File: config.mk
export PLATFORM = ihp-sg13g2
export DESIGN_NAME = pipe_ctrl_flat
export DESIGN_NICKNAME = d
export VERILOG_FILES = /design/src/rtl/pipe_ctrl_pkg.sv /design/src/rtl/pipe_ctrl_if.sv /design/src/rtl/pipe_ctrl_perf.sv /design/src/rtl/pipe_ctrl.sv /design/src/flat_wrapper.sv
export SDC_FILE = /design/constraint.sdc
export NUM_CORES = 1
export LEC_CHECK = 0
export BUFFER_PORTS_ARGS = -buffer_cell sg13g2_buf_2
export CORE_MARGIN = 20
export CORE_UTILIZATION = 59
export DETAILED_ROUTE_END_ITERATION = 12
export PLACE_DENSITY = 0.91
export SLEW_MARGIN = 15
export SYNTH_ARGS = -nofsm -noshare
export SYNTH_HDL_FRONTEND = slang
export SYNTH_SLANG_ARGS = --single-unit
File: constraint.sdc
create_clock -name clk -period 5.5 [get_ports clk]
set_input_delay 0 -clock clk [delete_from_list [all_inputs] [get_ports clk]]
set_output_delay 0 -clock clk [all_outputs]
set_load 0.03 [all_outputs]
File: src/rtl/pipe_ctrl_pkg.sv
// rtl/pipe_ctrl_pkg.sv - shared stage indices, stall vectors and FSM state encoding for pipe_ctrl
package pipe_ctrl_pkg;

  localparam int STG_PC  = 0;
  localparam int STG_IF  = 1;
  localparam int STG_ID  = 2;
  localparam int STG_EX  = 3;
  localparam int STG_MEM = 4;
  localparam int STG_WB  = 5;

  localparam logic [5:0] STALL_NONE = 6'b000000;
  localparam logic [5:0] STALL_IF   = 6'b000011;
  localparam logic [5:0] STALL_ID   = 6'b000111;
  localparam logic [5:0] STALL_EX   = 6'b001111;
  localparam logic [5:0] STALL_MEM  = 6'b011111;

  typedef enum logic [1:0] {
    RUN      = 2'd0,
    EXC_PEND = 2'd1,
    RED_PEND = 2'd2
  } pipe_ctrl_state_e;

  // Deepest requesting stage wins; result is always a thermometer code.
  function automatic logic [5:0] stall_vec(input logic mem, input logic ex,
                                           input logic id, input logic fe);
    if (mem)     return STALL_MEM;
    else if (ex) return STALL_EX;
    else if (id) return STALL_ID;
    else if (fe) return STALL_IF;
    else         return STALL_NONE;
  endfunction

endpackage

File: src/rtl/pipe_ctrl_if.sv
// rtl/pipe_ctrl_if.sv - pipeline control bundle; perf counter signals exist only with PIPE_CTRL_PERF_EN
interface pipe_ctrl_if;
  logic        stallreq_if_i;
  logic        stallreq_id_i;
  logic        stallreq_ex_i;
  logic        stallreq_mem_i;
  logic        redirect_i;
  logic [63:0] redirect_pc_i;
  logic        exception_i;
  logic [63:0] trap_pc_i;
  logic [5:0]  stall_o;
  logic        flush_o;
  logic        flush_front_o;
  logic        pc_load_o;
  logic [63:0] new_pc_o;
  logic        stall_timeout_o;
`ifdef PIPE_CTRL_PERF_EN
  logic [63:0] perf_cycles_o;
  logic [63:0] perf_stall_o;
  logic [63:0] perf_flush_o;
`endif

  modport master (
    output stallreq_if_i, stallreq_id_i, stallreq_ex_i, stallreq_mem_i,
    output redirect_i, redirect_pc_i, exception_i, trap_pc_i,
`ifdef PIPE_CTRL_PERF_EN
    input  perf_cycles_o, perf_stall_o, perf_flush_o,
`endif
    input  stall_o, flush_o, flush_front_o, pc_load_o, new_pc_o, stall_timeout_o
  );

  modport slave (
    input  stallreq_if_i, stallreq_id_i, stallreq_ex_i, stallreq_mem_i,
    input  redirect_i, redirect_pc_i, exception_i, trap_pc_i,
`ifdef PIPE_CTRL_PERF_EN
    output perf_cycles_o, perf_stall_o, perf_flush_o,
`endif
    output stall_o, flush_o, flush_front_o, pc_load_o, new_pc_o, stall_timeout_o
  );
endinterface

File: src/rtl/pipe_ctrl_perf.sv
// rtl/pipe_ctrl_perf.sv - free-running cycle, stall-cycle and flush-pulse counters (64-bit, wrapping)
module pipe_ctrl_perf (
  input  logic        clk,
  input  logic        rst,
  input  logic        stall_pc,
  input  logic        flush_any,
  output logic [63:0] cycles,
  output logic [63:0] stalls,
  output logic [63:0] flushes
);

  always_ff @(posedge clk or posedge rst) begin
    if (rst) begin
      cycles  <= '0;
      stalls  <= '0;
      flushes <= '0;
    end else begin
      cycles <= cycles + 64'd1;
      if (stall_pc)  stalls  <= stalls + 64'd1;
      if (flush_any) flushes <= flushes + 64'd1;
    end
  end

endmodule

File: src/rtl/pipe_ctrl.sv
// rtl/pipe_ctrl.sv - pipeline stall/flush/redirect controller with stall watchdog
// Optional perf counters under PIPE_CTRL_PERF_EN.
import pipe_ctrl_pkg::*;

module pipe_ctrl #(
  parameter int STALL_TIMEOUT = 1024,
  parameter int CNT_W         = 16
) (
  input  logic       clk,
  input  logic       rst,
  pipe_ctrl_if.slave bus
);

  localparam logic [1:0] ST_RUN      = 2'(RUN);
  localparam logic [1:0] ST_EXC_PEND = 2'(EXC_PEND);
  localparam logic [1:0] ST_RED_PEND = 2'(RED_PEND);

  localparam logic [CNT_W-1:0] WD_LIMIT = CNT_W'(STALL_TIMEOUT);
  localparam logic [CNT_W-1:0] WD_LAST  = CNT_W'(STALL_TIMEOUT - 1);

  logic [1:0]       state, state_nxt;
  logic [63:0]      pend_pc, pend_pc_nxt;
  logic [5:0]       req_stall, stall;
  logic             flush, flush_front, pc_load;
  logic [63:0]      new_pc;
  logic [CNT_W-1:0] wd_cnt;
  logic             wd_sticky, wd_hit;

  always_comb begin
    req_stall   = stall_vec(bus.stallreq_mem_i, bus.stallreq_ex_i,
                            bus.stallreq_id_i, bus.stallreq_if_i);
    stall       = req_stall;
    flush       = 1'b0;
    flush_front = 1'b0;
    pc_load     = 1'b0;
    new_pc      = '0;
    state_nxt   = state;
    pend_pc_nxt = pend_pc;

    case (state)
      ST_EXC_PEND: begin
        if (!bus.stallreq_mem_i) begin
          flush     = 1'b1;
          pc_load   = 1'b1;
          new_pc    = pend_pc;
          stall     = STALL_NONE;
          state_nxt = ST_RUN;
        end
      end
      default: begin
        // An exception always overrides a live or pending redirect.
        if (bus.exception_i) begin
          if (!bus.stallreq_mem_i) begin
            flush     = 1'b1;
            pc_load   = 1'b1;
            new_pc    = bus.trap_pc_i;
            stall     = STALL_NONE;
            state_nxt = ST_RUN;
          end else begin
            pend_pc_nxt = bus.trap_pc_i;
            state_nxt   = ST_EXC_PEND;
          end
        end else if (state == ST_RED_PEND) begin
          if (!req_stall[STG_EX]) begin
            flush_front = 1'b1;
            pc_load     = 1'b1;
            new_pc      = pend_pc;
            stall       = STALL_NONE;
            state_nxt   = ST_RUN;
          end
        end else if (bus.redirect_i) begin
          // Front-end stall requests belong to the wrong path and are dropped.
          if (!req_stall[STG_EX]) begin
            flush_front = 1'b1;
            pc_load     = 1'b1;
            new_pc      = bus.redirect_pc_i;
            stall       = STALL_NONE;
          end else begin
            pend_pc_nxt = bus.redirect_pc_i;
            state_nxt   = ST_RED_PEND;
          end
        end
      end
    endcase
  end

  always_ff @(posedge clk or posedge rst) begin
    if (rst) begin
      state   <= ST_RUN;
      pend_pc <= '0;
    end else begin
      state   <= state_nxt;
      pend_pc <= pend_pc_nxt;
    end
  end

  assign wd_hit = stall[STG_PC] && (wd_cnt == WD_LAST);

  always_ff @(posedge clk or posedge rst) begin
    if (rst) begin
      wd_cnt    <= '0;
      wd_sticky <= 1'b0;
    end else begin
      if (!stall[STG_PC])          wd_cnt <= '0;
      else if (wd_cnt != WD_LIMIT) wd_cnt <= wd_cnt + 1'b1;
      if (wd_hit) wd_sticky <= 1'b1;
    end
  end

  // Outputs are forced low while reset is held so the pipeline sees a clean idle.
  assign bus.stall_o         = rst ? STALL_NONE : stall;
  assign bus.flush_o         = ~rst & flush;
  assign bus.flush_front_o   = ~rst & flush_front;
  assign bus.pc_load_o       = ~rst & pc_load;
  assign bus.new_pc_o        = rst ? 64'd0 : new_pc;
  assign bus.stall_timeout_o = ~rst & (wd_sticky | wd_hit);

`ifdef PIPE_CTRL_PERF_EN
  pipe_ctrl_perf u_perf (
    .clk       (clk),
    .rst       (rst),
    .stall_pc  (stall[STG_PC]),
    .flush_any (flush | flush_front),
    .cycles    (bus.perf_cycles_o),
    .stalls    (bus.perf_stall_o),
    .flushes   (bus.perf_flush_o)
  );
`endif

endmodule

File: src/flat_wrapper.sv
// flat-port wrapper written by rule: the top's interface ports become plain ports
module pipe_ctrl_flat 
#(
  parameter int STALL_TIMEOUT = 1024,
  parameter int CNT_W         = 16
)
  (clk, rst, bus_stallreq_if_i, bus_stallreq_id_i, bus_stallreq_ex_i, bus_stallreq_mem_i, bus_redirect_i, bus_redirect_pc_i, bus_exception_i, bus_trap_pc_i, bus_stall_o, bus_flush_o, bus_flush_front_o, bus_pc_load_o, bus_new_pc_o, bus_stall_timeout_o);
  pipe_ctrl_if bus_i ();
  input  logic clk;
  input  logic rst;
  input wire logic [$bits(bus_i.stallreq_if_i)-1:0] bus_stallreq_if_i;
  input wire logic [$bits(bus_i.stallreq_id_i)-1:0] bus_stallreq_id_i;
  input wire logic [$bits(bus_i.stallreq_ex_i)-1:0] bus_stallreq_ex_i;
  input wire logic [$bits(bus_i.stallreq_mem_i)-1:0] bus_stallreq_mem_i;
  input wire logic [$bits(bus_i.redirect_i)-1:0] bus_redirect_i;
  input wire logic [$bits(bus_i.redirect_pc_i)-1:0] bus_redirect_pc_i;
  input wire logic [$bits(bus_i.exception_i)-1:0] bus_exception_i;
  input wire logic [$bits(bus_i.trap_pc_i)-1:0] bus_trap_pc_i;
  output wire logic [$bits(bus_i.stall_o)-1:0] bus_stall_o;
  output wire logic [$bits(bus_i.flush_o)-1:0] bus_flush_o;
  output wire logic [$bits(bus_i.flush_front_o)-1:0] bus_flush_front_o;
  output wire logic [$bits(bus_i.pc_load_o)-1:0] bus_pc_load_o;
  output wire logic [$bits(bus_i.new_pc_o)-1:0] bus_new_pc_o;
  output wire logic [$bits(bus_i.stall_timeout_o)-1:0] bus_stall_timeout_o;
  assign bus_i.stallreq_if_i = bus_stallreq_if_i;
  assign bus_i.stallreq_id_i = bus_stallreq_id_i;
  assign bus_i.stallreq_ex_i = bus_stallreq_ex_i;
  assign bus_i.stallreq_mem_i = bus_stallreq_mem_i;
  assign bus_i.redirect_i = bus_redirect_i;
  assign bus_i.redirect_pc_i = bus_redirect_pc_i;
  assign bus_i.exception_i = bus_exception_i;
  assign bus_i.trap_pc_i = bus_trap_pc_i;
  assign bus_stall_o = bus_i.stall_o;
  assign bus_flush_o = bus_i.flush_o;
  assign bus_flush_front_o = bus_i.flush_front_o;
  assign bus_pc_load_o = bus_i.pc_load_o;
  assign bus_new_pc_o = bus_i.new_pc_o;
  assign bus_stall_timeout_o = bus_i.stall_timeout_o;
  pipe_ctrl #(.STALL_TIMEOUT(STALL_TIMEOUT), .CNT_W(CNT_W)) u_core (.clk(clk), .rst(rst), .bus(bus_i));
endmodule
==> results of run 1 <==
flip-flops by register name, summed over array words and instances, names as in the netlist:
register / flops
u_core.pend_pc: 64
u_core.state: 2
u_core.wd_cnt: 16
u_core.wd_sticky: 1
final timing paths:
| check | slack [ns] | to | depth (start not counted) |
|---|---|---|---|
| worst min register to register | 0.30 | u_core.wd_sticky | 2 |
| min in group asynchronous | 0.31 | u_core.pend_pc[58] | 3 |
| worst max register to register | 3.64 | u_core.pend_pc[21] | 8 |
| max in group asynchronous | 4.66 | u_core.pend_pc[11] | 5 |
| worst max-delay path | 3.41 | bus_new_pc_o[63] | 13 |
| worst min-delay path | 0.01 | u_core.pend_pc[15] | 3 |
layout make-up:
cell class	count	area, um^2
clock inverters	13	70.8
multi-input cells	549	6140
repair buffers	334	2990
flip-flops and latches	83	4070
inverters	8	43.5
tie cells	1	7.26
clock buffers	17	749
fillers	826	4940
layer usage:
| metal | vias to the layer above | global-route usage [%] |
|---|---|---|
| Metal2 | 2889 | 26.8 |
| Metal5 | - | 0 |
| Metal4 | 4 | 0.864 |
| Metal1 | 3178 | - |
| Metal3 | 260 | 17.9 |
cell usage after synthesis, types with 2 or more instances:
| cell type | n |
|---|---|
| a21o_1 | 129 |
| nor3_2 | 2 |
| nor2b_1 | 69 |
| nand2b_1 | 2 |
| nor2_2 | 2 |
| or2_1 | 3 |
| nor3_1 | 10 |
| inv_1 | 8 |
| nor4_1 | 6 |
| buf_1 | 15 |
| buf_2 | 24 |
| nand2_1 | 70 |
| o21ai_1 | 7 |
| and4_1 | 2 |
| buf_16 | 6 |
| xnor2_1 | 9 |
| mux2_1 | 64 |
| nor2_1 | 18 |
| dfrbpq_1 | 83 |
| nand3_1 | 7 |
| a21oi_1 | 70 |
| xor2_1 | 5 |
| buf_8 | 23 |
| nand4_1 | 69 |
| buf_4 | 13 |
power by group through the flow:
stage | clock network (mW) | logic [mW] | registers [mW]
6_report | 0.636 | 0.335 | 1.00
5_1_grt | 0.668 | 0.360 | 1.01
2_1_floorplan | 0 | 0.265 | 0.989
3_5_place_dp | 0 | 0.322 | 1.00
4_1_cts | 0.643 | 0.329 | 1.00
3_3_place_gp | 0 | 0.314 | 1.00
kinds of logic after synthesis:
family | share of synthesized area (%)
other cells | 0.0627
buf+inv | 11.9
simple gates | 20.9
mux | 10.0
compound gates | 20.3
flops | 35.1
xor+xnor | 1.75
worst max-delay path: stages:
cell           delay (ns)
dlygate4sd3_1        0.37
buf_2                0.09
buf_1                0.14
nor2_2               0.16
buf_1                0.15
buf_1                0.14
buf_1                0.15
buf_1                0.19
buf_1                0.22
nand4_1              0.17
a21oi_1              0.11
a21o_1               0.09
buf_2                0.11
==> impl_metrics.ini, run 1 <==
[cts]
cts_made_buffers = 17
cts_hold_buf = 13
path_clk_slew_ns = 0.03
cts.sinks = 83
clkLatencyLatePin_ns = 0.29
cts_resized = 0
root_buffer = buf_8
postCtsSetupBuffers = 0
clock_path_buffers = 2
cts_tree = built
htree_levels = 4

[placement]
pre_cts_ws_ns = 3.68
dpl.cell_count = 954
dp_hpwl_um = 22100
portBuffers = 208
postPlaceCellArea_mm2 = 0.0129
gp_congestion = 0.617

[drt]
vias = 6331
wl_metal3_um = 12800
wl_metal2_um = 13600
top_layer_used = Metal5
drt-vias-per-instance = 6.30
ant_nets = 0
drc = 0
drt_iter0_drc = 439
dr_wl_metal4_um = 1540
first_pass_iters = 5
detail_route.wl_per_cell_um = 27.7
wl_um = 27900

[critical_path]
worst_setup_path_end_kind = output pin
crit_type = input port to output pin
worstPathArrival_ns = 2.09
required_ns = 5.50
cp-start-kind = input port
cp_max_fo = 8
r2r_start = u_core.state[0]
startpoint = bus_stallreq_mem_i

[power]
powerDensity_mw_per_mm2 = 140
p_switching_uw = 407
p_comb_share_pct = 17.0
swShare_pct = 20.6
power_mw = 1.97
power.leakage_nw = 418
clockPowerShare_pct = 32.3
seqPwrFrac_pct = 50.7
ir_drop_mv = 2.36
p_int_mw = 1.57

[timing]
finalMaxSlewViolations = 0
worstMarginPinSlew_ns = 0.359
rsz0062_at_grt = false
min_period_ns = 2.09
drv_fanout = 1
fin_setup_tns_ns = 0
holdWs_ns = 0.0144
hold_viol_final = 0
max_freq_ghz = 0.477
min_period_over_period_pct = 38.1
layout_setup_ws_ns = 3.41
setup_viol = 0
finClkSkew_ns = 0.00360
slew_headroom_pct = 85.7

[cells_and_area]
final_util_pct = 74.0
area_growth_pct = 21.4
final_common_cell = buf_2
stdcell_count = 1005
insertedDiodeCount = 0
layout_common_cells = buf_2, a21o_1, buf_1, dfrbpq_1
postLayoutCellArea_mm2 = 0.0141
drive_above_1_share_pct = 23.0
fin_nets = 1130

[yosys]
synth_largest_area_cell = dfrbpq_1
synthCells = 722
synth-seq-area-share_pct = 35.1
ys_warn_count = 1
synth_area_leaders = dfrbpq_1, a21o_1, mux2_1
syn-cell-area_mm2 = 0.0116
synthFlopType = dfrbpq_1
avgSynthCellArea_um2 = 16.0
syn-num-nets = 858
synth_top_area_share_pct = 35.1
synth_seq_cells = 83
ys_types = 31

[global_route]
grt_max_degree = 17
antenna_found_initial = 0
grt.overflow.total = 0
grt_pass1_vias = 6340
grt_pass1_wl_um = 42400
grtUsageTotal_pct = 11.1

[floorplan]
rows = 36
die_w_um = 180
dieHeight_um = 180
io-pin-count = 210
core_area_mm2 = 0.0190
start_util_pct = 60.9
dieArea_mm2 = 0.0324
nWellTaps = 0

[run_status]
violations = max-fanout violations
outcome = finished with violations

[worst_hold_path]
worstHoldStart = bus_trap_pc_i[15]
min_path_type = input port to register

[flow_run]
cap_violations = 0
(Power assumes the default switching activity.)
==> run 2: changes to the inputs <==
--- a/config.mk
+++ b/config.mk
@@ -7,9 +7,9 @@
 export LEC_CHECK = 0
 export BUFFER_PORTS_ARGS = -buffer_cell sg13g2_buf_2
 export CORE_MARGIN = 20
-export CORE_UTILIZATION = 59
+export CORE_UTILIZATION = 55
 export DETAILED_ROUTE_END_ITERATION = 12
-export PLACE_DENSITY = 0.91
+export PLACE_DENSITY = 0.86
 export SLEW_MARGIN = 15
 export SYNTH_ARGS = -nofsm -noshare
 export SYNTH_HDL_FRONTEND = slang
==> constraint.sdc (replaced) <==
create_clock -name clk -period 1.95 [get_ports clk]
set_input_delay 0 -clock clk [delete_from_list [all_inputs] [get_ports clk]]
set_output_delay 0 -clock clk [all_outputs]
set_load 0.03 [all_outputs]
==> run 2 against run 1 <==
  * The flow still finishes with violations (max-fanout violations)
  * Worst hold slack improved by 0.0035 ns
  * Register-to-register slack got worse by 3.1 ns
  * Non-clock buffer count rose by 1
  * Clock skew rose by 0.0031 ns
  * First-iteration DRC count fell by 6.2%
  * Count of clock-buffer cells in the layout did not move
  * Critical path type is now register to output pin
==> impl_metrics.ini, run 2 (same netlist as run 1, synthesis figures left out) <==
[worst_hold_path]
min_path_type = input port to register
worstHoldStart = bus_trap_pc_i[51]

[critical_path]
slowest_stage = dfrbpq_1
path_cells = nand2b_1, buf_2, buf_1, buf_1, nand4_1, a21oi_1, a21o_1, buf_2
cp-start-kind = register
worstPathArrival_ns = 1.75
r2r_start = u_core.state[0]
required_ns = 1.95
cp_slowest_stage_delay_ns = 0.23
crit_type = register to output pin
startpoint = u_core.state[0]
cp_max_fo = 8
worst_setup_path_end_kind = output pin

[floorplan]
die_w_um = 185
rows = 37
dieHeight_um = 185
nWellTaps = 0
io-pin-count = 210
core_area_mm2 = 0.0203
start_util_pct = 57.1
dieArea_mm2 = 0.0343

[power]
ir_drop_mv = 10.0
power_mw = 5.56
powerDensity_mw_per_mm2 = 394
power.leakage_nw = 491

[cts]
root_buffer = buf_8
cts.sinks = 83
clkLatencyLatePin_ns = 0.29
path_clk_slew_ns = 0.03
cts_tree = built
clock_path_buffers = 2
cts_made_buffers = 17
htree_levels = 4
postCtsSetupBuffers = 0

[global_route]
antenna_found_initial = 0
grt.overflow.total = 0
grt_pass1_wl_um = 42300
grtUsageTotal_pct = 10.6
grt_pass1_vias = 6374
grt_max_degree = 17

[drt]
ant_nets = 0
detail_route.wl_per_cell_um = 27.4
vias = 6313
wl_um = 27500
drc = 0
drt-vias-per-instance = 6.28
drt_iter0_drc = 412
first_pass_iters = 4

[timing]
min_period_ns = 1.75
fin_setup_tns_ns = 0
min_period_over_period_pct = 89.8
setup_viol = 0
worstMarginPinSlew_ns = 0.360
layout_setup_ws_ns = 0.199
max_freq_ghz = 0.571
finalMaxSlewViolations = 0
finClkSkew_ns = 0.00669
holdWs_ns = 0.0179
slew_headroom_pct = 85.6
hold_viol_final = 0
drv_fanout = 1
rsz0062_at_grt = false

[cells_and_area]
final_common_cell = buf_2
layout_common_cells = buf_2, a21o_1, buf_1, dfrbpq_1
fin_nets = 1131
largest_reg_flops = 64
reg_top3 = u_core.pend_pc (64), u_core.wd_cnt (16), u_core.state (2)
area_growth_pct = 21.8
top_register = u_core.pend_pc
drive_above_1_share_pct = 24.3
insertedDiodeCount = 0

[run_status]
violations = max-fanout violations
outcome = finished with violations

[flow_run]
cap_violations = 0

[placement]
gp_congestion = 0.601
dp_hpwl_um = 21800
pre_cts_ws_ns = 0.448
portBuffers = 208
run 2: layout make-up:
| class | instances | area [um^2] |
|---|---|---|
| Clock buffer | 17 | 749 |
| Clock inverter | 13 | 70.8 |
| Fill cell | 954 | 6170 |
| Inverter | 8 | 45.4 |
| Multi-Input combinational cell | 549 | 6140 |
| Sequential cell | 83 | 4070 |
| Tie cell | 1 | 7.26 |
| Timing Repair Buffer | 335 | 3030 |
run 2: critical path, delay by kind of cell (launching register included):
family / cells / cell delay [ns]
AOI/OAI and AO/OA: 2 / 0.21
buffers and inverters: 4 / 0.70
DFF: 1 / 0.23
and+or+nand+nor: 2 / 0.32
run 2: layer usage:
metal | up-vias | GRT usage [%] | wire [um]
Metal5 | - | 0 | 27
Metal4 | 2 | 0.436 | 1170
Metal3 | 234 | 17.4 | 12800
Metal2 | 2894 | 25.6 | 13500
Metal1 | 3183 | - | -
run 2: final timing paths:
check	to	slack, ns	cells after the start
min in group asynchronous	u_core.wd_cnt[4]	0.17	3
setup / recovery	bus_new_pc_o[19]	0.20	8
max in group asynchronous	u_core.pend_pc[23]	1.00	6
hold reg to reg	u_core.wd_sticky	0.31	2
hold / removal	u_core.pend_pc[51]	0.02	3
setup reg to reg	u_core.wd_sticky	0.56	6
run 2: stage by stage:
stage | util, % | area (um^2) | std cells
finish | 69.6 | 14100 | 1006
global route | 69.6 | 14100 | 1006
CTS | 69.4 | 14100 | 1004
detailed placement | 63.9 | 13000 | 956
global placement | 63.9 | 13000 | 956
floorplan | - | 11600 | 722
run 2: where the power goes:
| part | internal, mW | switching [mW] | total, mW |
|---|---|---|---|
| registers | 2.70 | 0.122 | 2.82 |
| logic | 0.484 | 0.468 | 0.952 |
| clock network | 1.25 | 0.549 | 1.79 |
run 2: repair_timing:
action,CTS,global route
hold buffers,18,2
endpoints found under the setup margin,0,6
gates resized for setup,0,1
hold endpoints to repair,18,2
==> run 3: changes to the inputs <==
--- a/config.mk
+++ b/config.mk
@@ -7,9 +7,9 @@
 export LEC_CHECK = 0
 export BUFFER_PORTS_ARGS = -buffer_cell sg13g2_buf_2
 export CORE_MARGIN = 20
-export CORE_UTILIZATION = 55
+export CORE_UTILIZATION = 59
 export DETAILED_ROUTE_END_ITERATION = 12
-export PLACE_DENSITY = 0.86
+export PLACE_DENSITY = 0.91
 export SLEW_MARGIN = 15
 export SYNTH_ARGS = -nofsm -noshare
 export SYNTH_HDL_FRONTEND = slang
==> constraint.sdc (replaced) <==
create_clock -name clk -period 2.1 [get_ports clk]
set_input_delay 0 -clock clk [delete_from_list [all_inputs] [get_ports clk]]
set_output_delay 0 -clock clk [all_outputs]
set_load 0.03 [all_outputs]
==> run 3 against run 2 <==
  * The flow still finishes with violations (max-fanout violations)
  * Final area decreased by 2.3%
  * Power fell by 7.5%
  * Clock skew about the same
  * Setup slack worse by 0.010 ns
  * Non-clock buffer count fell by 18
  * Global-route usage up 0.43 points
  * Via count down 2.1%
  * Flip-flop and latch count is the same
  * Wire length decreased by 1.2%
  * Final cell count decreased by 1.8%
  * Critical path depth increased by 1
  * Critical path type unchanged
  * Largest power group unchanged
  * Highest routed layer is now Metal4
==> impl_metrics.ini, run 3 (same netlist as run 1, synthesis figures left out) <==
[run_status]
outcome = finished with violations
violations = max-fanout violations

[critical_path]
path_cells = nand2b_1, buf_1, buf_1, buf_1, buf_1, nand4_1, a21oi_1, a21o_1, buf_2
cp-start-kind = register
cp_slowest_stage_delay_ns = 0.24
slowest_stage = dfrbpq_1
reg2reg_to = u_core.pend_pc[33]
required_ns = 2.10
crit_top_cell = buf_1
cp_max_fo = 8
crit_end = bus_new_pc_o[18]
worst_setup_path_end_kind = output pin
crit_type = register to output pin
r2r_start = u_core.state[0]
worstPathArrival_ns = 1.91
ff2ff_path_depth = 6
rrSetupSlack_ns = 0.69
startpoint = u_core.state[0]

[cts]
root_buffer = buf_8
cts_tree = built
clkLatencyLatePin_ns = 0.29
clock_path_buffers = 2
cts_resized = 0
cts_made_buffers = 17
htree_levels = 4
cts_hold_buf = 3
postCtsSetupBuffers = 0
path_clk_slew_ns = 0.03
cts.sinks = 83

[floorplan]
dieHeight_um = 180
core_area_mm2 = 0.0190
dieArea_mm2 = 0.0324
die_w_um = 180
io-pin-count = 210
nWellTaps = 0
start_util_pct = 60.9
rows = 36

[global_route]
antenna_found_initial = 0
grt_pass1_vias = 6232
grt_max_degree = 17
grtUsageTotal_pct = 11.0
grt_pass1_wl_um = 42200
grt.overflow.total = 0

[power]
p_comb_share_pct = 16.6
swShare_pct = 20.6
p_int_mw = 4.09
powerDensity_mw_per_mm2 = 373
power.leakage_nw = 420
power_mw = 5.15
p_switching_mw = 1.06
clockPowerShare_pct = 32.6
ir_drop_mv = 11.4
seqPwrFrac_pct = 50.9

[cells_and_area]
reg_top3 = u_core.pend_pc (64), u_core.wd_cnt (16), u_core.state (2)
fillers = 903
largest_reg_flops = 64
layout_common_cells = buf_2, a21o_1, buf_1, dfrbpq_1
final_common_cell = buf_2
insertedDiodeCount = 0
area_growth_pct = 19.0
drive_above_1_share_pct = 24.0
fin_nets = 1113
top_register = u_core.pend_pc

[timing]
worstMarginPinSlew_ns = 0.413
slew_headroom_pct = 83.5
hold_viol_final = 0
min_period_over_period_pct = 91.0
finClkSkew_ns = 0.00670
fin_setup_tns_ns = 0
rsz0062_at_grt = false
min_period_ns = 1.91
setup_viol = 0
finalMaxSlewViolations = 0
drv_fanout = 1
max_freq_ghz = 0.523

[worst_hold_path]
hold_path_depth = 3
min_path_type = input port to register

[flow_run]
cap_violations = 0

[drt]
detail_route.wl_per_cell_um = 27.5
drc = 0
drt-vias-per-instance = 6.25
vias = 6178
first_pass_iters = 4
wl_um = 27200
drt_iter0_drc = 365
ant_nets = 0

[placement]
portBuffers = 208
dp_hpwl_um = 21900
gp_congestion = 0.593
==> run 3: cell count changes in the layout (fill, tap and decap cells not counted) <==
cell	previous run	this run
buf_1	95	101
buf_2	218	213
buf_4	1	0
buf_8	2	1
dlygate4sd3_1	20	3
==> run 3: area by class of cell <==
cell class                 count  area (um^2)  area share [%]
clock buffer                  17          749            5.43
clock inverter                13         70.8           0.513
inverter                       8         45.4           0.329
multi-input combinational    549         6140            44.5
sequential                    83         4070            29.5
tie                            1         7.26          0.0526
timing repair buffer         317         2710            19.7
==> run 3: power by group through the flow <==
stage,Clock [mW],Sequential (mW),Combinational (mW)
finish,1.68,2.62,0.853
global route,1.74,2.64,0.923
CTS,1.69,2.62,0.851
detailed placement,0,2.63,0.844
global placement,0,2.63,0.822
floorplan,0,2.58,0.695
==> run 3: how the worst min path moves through the flow <==
stage,start,to
after floorplan,rst,bus_stall_o[4]
after global placement,u_core.wd_sticky,u_core.wd_sticky
after detailed placement,u_core.wd_sticky,u_core.wd_sticky
after CTS,bus_trap_pc_i[14],u_core.pend_pc[14]
after global routing,bus_trap_pc_i[36],u_core.pend_pc[36]
final,bus_trap_pc_i[34],u_core.pend_pc[34]
==> run 3: metrics by stage <==
| step | utilization [%] | hold slack [ns] | setup slack [ns] | area (um^2) | std cells |
|---|---|---|---|---|---|
| finish | 72.5 | 0.00562 | 0.189 | 13800 | 988 |
| global route | 72.5 | 0.00197 | 0.0526 | 13800 | 988 |
| CTS | 72.5 | 0.000215 | 0.229 | 13800 | 988 |
| detailed placement | 68.0 | 0.281 | 0.541 | 12900 | 955 |
| global placement | 68.0 | 0.272 | 0.616 | 12900 | 955 |
| floorplan | - | 0.185 | 0.601 | 11600 | 722 |
==> run 3: critical path: cells and delay by family, from the launching register on <==
family	cells	cell delay, ns
AO/OA/AOI/OAI	2	0.19
buffers and inverters	5	0.91
flip-flops	1	0.24
AND/OR/NAND/NOR	2	0.28
==> run 3: routing by layer <==
| metal | routed length, um | vias up | share of wire [%] | GRT usage, % |
|---|---|---|---|---|
| Metal1 | - | 3153 | - | - |
| Metal2 | 13500 | 2809 | 50 | 27.1 |
| Metal3 | 12800 | 216 | 47 | 18.0 |
| Metal4 | 916 | 0 | 3.4 | 0.151 |
| Metal5 | 0 | - | 0 | 0 |
